## src/rtl/seq_div_16.sv

```systemverilog
// seq_div_16: 16-bit unsigned restoring divider, one quotient bit per cycle.
// A zero divisor skips the iteration and reports div_by_zero with the result.
module seq_div_16 (
    input  logic        clk,
    input  logic        rst,
    input  logic        start,
    input  logic [15:0] dividend,
    input  logic [15:0] divisor,
    output logic [15:0] quotient,
    output logic [15:0] remainder,
    output logic        busy,
    output logic        done,
    output logic        div_by_zero
);

    localparam int unsigned W  = 16;
    localparam int unsigned CW = 4;

    typedef enum logic [1:0] {
        IDLE = 2'd0,
        RUN  = 2'd1,
        DONE = 2'd2
    } state_t;

    state_t          state;
    state_t          state_next;

    // dvd_q shifts dividend bits out of the top and quotient bits in at the bottom
    logic [W-1:0]    dvd_q;
    logic [W-1:0]    dvs_q;
    logic [W-1:0]    rem_q;
    logic [CW-1:0]   cnt;

    logic            accept_c;
    logic            zero_c;
    logic            last_c;
    logic [W:0]      shifted_c;
    logic [W+1:0]    diff_c;
    logic            qbit_c;
    logic [W-1:0]    rem_next_c;

    // State register
    always_ff @(posedge clk) begin
        if (rst) begin
            state <= IDLE;
        end else begin
            state <= state_next;
        end
    end

    // Next-state logic and per-cycle control strobes
    always_comb begin
        state_next = state;
        accept_c   = 1'b0;
        zero_c     = 1'b0;
        last_c     = 1'b0;
        case (state)
            IDLE, DONE: begin
                if (start) begin
                    accept_c = 1'b1;
                    if (divisor == '0) begin
                        zero_c     = 1'b1;
                        state_next = DONE;
                    end else begin
                        state_next = RUN;
                    end
                end else begin
                    state_next = IDLE;
                end
            end
            RUN: begin
                if (cnt == CW'(W - 1)) begin
                    last_c     = 1'b1;
                    state_next = DONE;
                end
            end
            default: state_next = IDLE;
        endcase
    end

    // One restoring step: shift in next dividend bit, trial-subtract divisor
    always_comb begin
        shifted_c  = {rem_q, dvd_q[W-1]};
        diff_c     = {1'b0, shifted_c} - {2'b00, dvs_q};
        qbit_c     = ~diff_c[W+1];
        rem_next_c = qbit_c ? diff_c[W-1:0] : shifted_c[W-1:0];
    end

    // Operand latches, iteration registers and registered outputs
    always_ff @(posedge clk) begin
        if (rst) begin
            dvd_q       <= '0;
            dvs_q       <= '0;
            rem_q       <= '0;
            cnt         <= '0;
            quotient    <= '0;
            remainder   <= '0;
            busy        <= 1'b0;
            done        <= 1'b0;
            div_by_zero <= 1'b0;
        end else begin
            busy <= (state_next == RUN);
            done <= last_c | zero_c;
            if (accept_c) begin
                dvd_q <= dividend;
                dvs_q <= divisor;
                rem_q <= '0;
                cnt   <= '0;
                if (zero_c) begin
                    quotient    <= '1;
                    remainder   <= dividend;
                    div_by_zero <= 1'b1;
                end
            end else if (state == RUN) begin
                dvd_q <= {dvd_q[W-2:0], qbit_c};
                rem_q <= rem_next_c;
                cnt   <= cnt + CW'(1);
                if (last_c) begin
                    quotient    <= {dvd_q[W-2:0], qbit_c};
                    remainder   <= rem_next_c;
                    div_by_zero <= 1'b0;
                end
            end
        end
    end

endmodule

```

## config.mk

```make
export PLATFORM = ihp-sg13g2
export DESIGN_NAME = seq_div_16
export DESIGN_NICKNAME = d
export VERILOG_FILES = /design/src/rtl/seq_div_16.sv
export SDC_FILE = /design/constraint.sdc
export NUM_CORES = 1
export LEC_CHECK = 0
export BUFFER_PORTS_ARGS = -buffer_cell sg13g2_buf_2
export CAP_MARGIN = 20
export CORE_MARGIN = 20
export CORE_UTILIZATION = 50
export DETAILED_ROUTE_END_ITERATION = 12
export GPL_ROUTABILITY_DRIVEN = 0
export GPL_TIMING_DRIVEN = 0
export MAX_ROUTING_LAYER = Metal4
export PLACE_DENSITY = 0.72
export SYNTH_ARGS = -nofsm -noshare
export SYNTH_HDL_FRONTEND = slang
export SYNTH_SLANG_ARGS = --single-unit
```

## constraint.sdc

```tcl
create_clock -name clk -period 2.4 [get_ports clk]
set_clock_uncertainty 0.2 [all_clocks]
set_input_delay 0.24 -clock clk [delete_from_list [all_inputs] [get_ports clk]]
set_output_delay 0.24 -clock clk [all_outputs]
set_load 0.05 [all_outputs]
```

# Word-level counts from Yosys, hierarchy flattened
# Cells that the tools add are included.
[op_classes]
n_addsub = 2
n_eq_ne = 5
muxes = 26
bitwise_logic = 2
reduce_logical = 7
[op_table]
columns = ["op", "count"]
rows = [
  ["$mux 16", 11],
  ["$sub 17x16->18", 1],
  ["$logic_not 16->1", 1],
  ["$mux 1", 11],
  ["$mux 2", 3],
  ["$add 4x1->4 const B", 1],
  ["$eq 2x1->1 const B", 2],
  ["$eq 4x4->1 const B", 1],
  ["$pmux 2 s2", 1],
  ["$reduce_bool 2->1", 2],
  ["$reduce_or 2->1", 2],
  ["$reduce_and 3->1", 1],
  ["$eq 2x2->1 const B", 1],
  ["$logic_not 2->1", 1],
  ["$ne 2x1->1 const B", 1],
  ["$not 1->1", 1],
  ["$or 1x1->1", 1],
]
[word_totals]
register_bits = 89
in_bits = 35
output_inout_bits = 35
elab_cells = 52

# Logic depth before layout (Yosys ltp)
# Gate-level depths: netlist (run 1).
[logic_depth]
ltp_word = 6
depth_mapped = 14
depth_no_buf = 10

# Worst setup path after synthesis (run 1)
# No wires, ideal clock.
[synth_path]
path_kind = "reg2reg"
startpoint = "register dvs_q[1]"
endpoint = "register remainder[11]"
setup_ps = 124
t_arrival_ps = 1678
required_time_ps = 2076
slack_ps = 398
stages_incl_launch_ff = 15
synth_period_minus_slack_ps = 2002
path_cell_list = "dfrbpq_1 > nand2b_2 > a221oi_1 > buf_2 > o21ai_1 > buf_4 > a221oi_1 > nand3_1 > nand3_1 > buf_8 > buf_16 > nand4_1 > xnor2_1 > a21o_1 > a21oi_2"
[synth_between]
elab_chain_len = 5
[synth_lines]
columns = ["item", "line", "rtl"]
rows = [
  ["start, declared", "30", "logic [W-1:0] dvs_q;"],
  ["start signal, assigned", "106", "dvs_q <= divisor;"],
  ["$sub 17x16->18", "84", "diff_c = {1'b0, shifted_c} - {2'b00, dvs_q};"],
  ["$mux 16", "86", "rem_next_c = qbit_c ? diff_c[W-1:0] : shifted_c[W-1:0];"],
  ["$mux 16", "118", "if (last_c) begin"],
  ["$mux 16", "114", "end else if (state == RUN) begin"],
  ["$mux 16", "104", "if (accept_c) begin"],
  ["end signal, assigned", "111", "remainder <= dividend;"],
  ["end signal, assigned", "120", "remainder <= rem_next_c;"],
  ["end, declared", "10", "output logic [15:0] remainder,"],
]
# Every way passes these cells. The select of a mux whose other input is x is not followed.
# A chain may end at the register's enable or synchronous reset.

# Worst setup path in the final report (run 1)
[layout_path]
startpoint = "register dvs_q[0]"
endpoint = "register remainder[11]"
# The elaborated chain is that of the path after synthesis.

==> metrics.cfg, run 1 <==
[status]
status = finished with violations
violations = max-fanout violations

[cells_and_area]
area_growth_pct = 30.2
postLayoutCellArea_sq_um = 12200
drive_above_1_share = 0.130
n_antenna_cell = 0
fin_nets = 936
final_cells = 908

[critical_path]
start_kind = flip-flop
end_kind = flip-flop
worstPathArrival_ns = 2.41
critPathMaxFanout = 5
worst-r2r-cell-count = 15
worstSetupPathType = flip-flop to flip-flop
cp_cell_sequence = nor2b_2 -> a221oi_1 -> buf_2 -> o21ai_1 -> buf_4 -> a221oi_1 -> nand3_1 -> nand3_1 -> buf_8 -> buf_16 -> buf_16 -> nand4_1 -> xnor2_1 -> a21o_1 -> a21oi_2
cpPeakStageDelay_ns = 0.23
required_ns = 2.42
crit_slowest_cell = xnor2_1

[timing]
rsz0062_at_grt = true
min_period_ns = 2.40
finalCritPeriodShare = 0.998
hold_ws_ns = 0.0511
worst_slew_pin_slew_ns = 0.333
drv_fanout = 1
tns_ns = 0
finalSetupViolations = 0
relSlewSlack = 0.867
max_freq_mhz = 417
hold_viol = 0
slew_viol_final = 0

[global_routing]
metal2_usage = 0.253
busiest_layer = Metal2
grt.metal4_usage = 0.00453
grt_pass1_vias = 5362
grt.overflow.total = 0
grt_pass1_wl_microns = 35700
grt.total_usage = 0.139
antenna_found_initial = 0
metal3_usage = 0.156
grt_max_degree = 17

[die]
die_w_microns = 177
core-area_sq_um = 18000
start_util = 0.518
io_pins = 70
n_tap_cell = 0
num_rows = 35
die_y_microns = 177
die_area_sq_um = 31200

[routing]
drc = 0
drtIter0Drc = 401
firstDrtPassIters = 5
antenna_left = 0
routed-via-count = 5357
vias_per_cell = 5.90
wl_microns = 23000
wl_per_cell_microns = 25.3

[synthesis]
synth_common_cells = dfrbpq_1 (87), nand2_1 (86), nor2_1 (62), a21oi_1 (58), buf_1 (47)
synth_warnings = 1
ys.flop_type = dfrbpq_1
synth_top_area_share = 0.456
synth_area_sq_um = 9350
seq_area_frac_synth = 0.456
syn_avg_cell_area_sq_um = 14.7
synth_area_leaders = dfrbpq_1 (46%), nand2_1 (6.7%), a21oi_1 (5.6%)
yosys.area.top_type = dfrbpq_1
synthCells = 636
ys_types = 34
ys_ff_latch = 87
yosysMostFrequentCell = dfrbpq_1

[run]
cap_violations = 0

[power_and_ir_drop]
p_per_area_nw_per_um2 = 306
vdd.ir_drop.worst_uv = 3770
leakagePower_nw = 428

[clocking]
cts_made_buffers = 17
root_buffer = buf_4
cts.reportedPaths.clkPinSlew_ns = 0.04
clock_latency_ns = 0.34
tritoncts = built
cts_sinks = 87
htreeDepth = 4
cts.path.max_buffers = 2

[min_path]
holdCritPathClass = primary input to flip-flop
min_path_cells = 4

[place]
dp_hpwl_microns = 18000
port_buffers = 68
post_dp_cell_area_sq_um = 10800
dp_cells = 825

-- path summary, 6_finish.rpt --
kind / startpoint / end / slack, ns
setup reg to reg: dvs_q[0] / remainder[11] / 0.005
setup / recovery: dvs_q[0] / remainder[11] / 0.005
hold / removal: rst / remainder[9] / 0.05
hold reg to reg: remainder[10] / remainder[10] / 0.10
-- stage by stage --
stage | worst slack, ns | power, mW | utilization
4_1_cts | 0.0109 | 3.64 | 0.659
3_5_place_dp | -0.345 | 2.67 | 0.601
6_report | 0.00476 | 3.72 | 0.675
2_1_floorplan | 0.398 | 2.49 | -
3_3_place_gp | 0.0489 | 2.63 | 0.587
5_1_grt | -0.146 | 3.86 | 0.675
-- sequential cells by signal, indices dropped and copies added (netlist names) --
| signal | count |
|---|---|
| busy | 1 |
| cnt | 4 |
| div_by_zero | 1 |
| dvd_q | 16 |
| dvs_q | 16 |
| quotient | 16 |
| rem_q | 16 |
| remainder | 16 |
| state | 1 |
-- critical path, delay by kind of cell (launching register included) --
kind | cells | cell delay, ns
DFF | 1 | 0.20
xor gates and xnor gates | 1 | 0.23
AOI/OAI and AO/OA | 5 | 0.70
buffers and inverters | 5 | 0.46
and+or+nand+nor | 4 | 0.48
-- final cells by class --
class / count / area [sq um]
Inverter: 19 / 103
Multi-Input combinational cell: 474 / 4580
Clock buffer: 17 / 392
Fill cell: 947 / 5860
Tie cell: 87 / 631
Timing Repair Buffer: 162 / 1700
Clock inverter: 9 / 49.0
Buffer: 53 / 448
Sequential cell: 87 / 4270
-- per-layer routing --
layer | vias to the layer above | wire [microns]
Metal5 | - | 0
Metal4 | 0 | 1190
Metal3 | 203 | 9920
Metal2 | 2455 | 11900
Metal1 | 2699 | -
-- report_power, final --
part           internal [mW]  total (mW)  switching, mW
Sequential              2.02        2.05         0.0257
Combinational          0.360       0.757          0.397
Clock                  0.515       0.917          0.402
Total                   2.90        3.72          0.825
-- cells in the final DEF, fill, tap and decap left out, types with 28 or more instances in the layout --
cell type,instances
dlygate4sd3_1,32
dfrbpq_1,85
inv_1,28
nor3_1,36
o21ai_1,39
nand2_1,86
a21oi_1,55
buf_1,99
buf_2,75
tiehi,87
nor2_1,59
-- cells by family (layout without fill, tap and decap cells) --
group                  after synthesis  after routing  synth area share
AO/OA/AOI/OAI                      140            140             0.152
XOR/XNOR                            30             30            0.0466
buffers and inverters               74            260            0.0613
flip-flops                          87             87             0.456
multiplexers                         7              7            0.0136
other                                1             87          0.000776
AND/OR/NAND/NOR                    297            297             0.270
-- timing repair --
| action | 4_1_cts | 5_1_grt |
|---|---|---|
| hold buffers | 32 | 0 |
| pin swaps | 6 | 23 |
| resized for setup | 7 | 18 |
| cloned | 0 | 0 |
| hold endpoints to repair | 37 | 0 |
| setup buffers | 7 | 20 |
| endpoints found under the setup margin | 23 | 33 |
(Power assumes the default switching activity.)
==> run 2, diff against run 1 <==
Settings changed: CORE_UTILIZATION 50 to 52, PLACE_DENSITY 0.72 to 0.74.
Clock period 2.4 ns to 2.6 ns, I/O delays scaled along.
==> run 2 against run 1 <==
- clock power shrank 8.3%
- worst setup slack gained 0.15 ns
- largest power group unchanged
- die area shrank 3.0%
- the run still ends with max-fanout violations unresolved
- global-route usage grew 0.35 points
- combinational power shrank 17%
- via count shrank 0.95%
- total power shrank 9.6%
- wire length shrank 0.38%
- final area shrank 2.5%
- sequential power shrank 8%
- flip-flop and latch count is the same
==> metrics.cfg, run 2 (synthesis gave the netlist of run 1 again) <==
[place]
port_buffers = 68
dp_hpwl_microns = 18100
pre_cts_ws_ns = -0.173

[clocking]
cts.path.max_buffers = 2
tritoncts = built
cts_sinks = 87
cts.reportedPaths.clkPinSlew_ns = 0.03
htreeDepth = 4
clock_latency_ns = 0.34
root_buffer = buf_4
cts_made_buffers = 17

[critical_path]
crit_slowest_cell = dfrbpq_2
worst-r2r-cell-count = 16
crit_buf_inv = 6
cp_cell_sequence = nand2b_2 -> a221oi_1 -> buf_2 -> o21ai_1 -> buf_4 -> buf_4 -> a221oi_1 -> nand3_1 -> nand3_1 -> buf_8 -> buf_16 -> buf_8 -> nand4_1 -> xnor2_1 -> a21o_1 -> a21oi_2
cp_top_family = compound AO/OA/AOI/OAI gates
required_ns = 2.61
critPathMaxFanout = 8
rr_endpoint = remainder[11]
start_kind = flip-flop
r2r_slack_ns = 0.16
end_kind = flip-flop
worstSetupPathType = flip-flop to flip-flop
worstPathArrival_ns = 2.45
cpPeakStageDelay_ns = 0.20
r2r_start = dvs_q[1]

[die]
num_rows = 34
die_w_microns = 174
n_tap_cell = 0
io_pins = 70
core-area_sq_um = 17200
die_y_microns = 174
die_area_sq_um = 30300
start_util = 0.543

[power_and_ir_drop]
leakagePower_nw = 394
vdd.ir_drop.worst_uv = 4450
p_per_area_nw_per_um2 = 284

[status]
status = finished with violations
violations = max-fanout violations

[timing]
slew_viol_final = 0
drv_fanout = 1
min_period_ns = 2.44
max_freq_mhz = 410
finalSetupViolations = 0
setup_ws_ns = 0.159
rsz0062_at_grt = false
finalCritPeriodShare = 0.939
relSlewSlack = 0.848
worst_slew_pin_slew_ns = 0.382
hold_viol = 0

[routing]
routed-via-count = 5306
drc = 0
wl_per_cell_microns = 25.7
firstDrtPassIters = 4
wl_microns = 22900
vias_per_cell = 5.97
drtIter0Drc = 366
antenna_left = 0

[global_routing]
antenna_found_initial = 0
grt.overflow.total = 0
grt.total_usage = 0.143
grt_pass1_vias = 5334
grt_pass1_wl_microns = 35500
grt_max_degree = 17

[min_path]
min_path_cells = 3
hold_end = dvd_q[0]
holdCritPathClass = primary input to flip-flop
hold_path.startpoint = dividend[0]

[cells_and_area]
final_common_cell = buf_1
final_cell_mix = buf_1 (88), tiehi (87), nand2_1 (86), dfrbpq_1 (86), buf_2 (73)
fin_nets = 917
area_growth_pct = 26.9
fillCellCount = 873
n_antenna_cell = 0
drive_above_1_share = 0.114
utilization = 0.689

[run]
cap_violations = 0

-- run 2: final cells by class --
class	count	area, sq um	share of cell area
clock buffer	17	392	0.0330
sequential	87	4260	0.359
clock inverter	9	49.0	0.00413
timing repair buffer	141	1440	0.122
buffer	55	470	0.0396
tie	87	631	0.0532
inverter	19	103	0.00872
multi-input combinational	474	4510	0.380
-- run 2: how the worst max path moves through the flow --
| stage | from | end | slack, ns | depth (start not counted) |
|---|---|---|---|---|
| CTS | dvs_q[1] | remainder[11] | 0.001 | 16 |
| global route | dvs_q[1] | rem_q[11] | 0.04 | 17 |
| global placement | dvs_q[0] | remainder[11] | 0.27 | 14 |
| detailed placement | dvs_q[1] | remainder[11] | -0.17 | 16 |
| floorplan | dvs_q[1] | remainder[11] | 0.60 | 14 |
| finish | dvs_q[1] | remainder[11] | 0.16 | 16 |
-- run 2: stage by stage --
stage	setup TNS, ns	hold slack (ns)	instance area [sq um]	power (mW)	instances
6_report	0	0.0349	11900	3.36	889
2_1_floorplan	0	0.0870	9970	2.30	722
3_3_place_gp	0	0.0921	10600	2.43	790
4_1_cts	0	0.000368	11800	3.34	883
3_5_place_dp	-0.496	0.0925	10800	2.47	825
5_1_grt	0	0.0178	11900	3.48	889
-- run 2: power breakdown --
part	total, mW	internal [mW]	switching [mW]
logic	0.630	0.276	0.354
registers	1.89	1.87	0.0254
clock network	0.841	0.475	0.366
total	3.37	2.62	0.745
-- run 2: routing by layer --
layer | vias up | track usage | routed length, microns
Metal5 | - | - | 0
Metal4 | 0 | 0.00769 | 1470
Metal3 | 227 | 0.164 | 10200
Metal2 | 2424 | 0.251 | 11200
Metal1 | 2655 | - | -
-- run 2: worst min-delay path, cell delays in order --
cell and delay (ns):
buf_2 0.06, a22oi_1 0.10, a21oi_1 0.08
-- run 2: repair_timing --
| action | 4_1_cts | 5_1_grt |
|---|---|---|
| gates resized for setup | 1 | 6 |
| hold endpoints to repair | 33 | 0 |
| setup buffers | 2 | 6 |
| hold buffers | 30 | 0 |
| setup endpoints to repair | 13 | 15 |
| pin swaps | 4 | 6 |
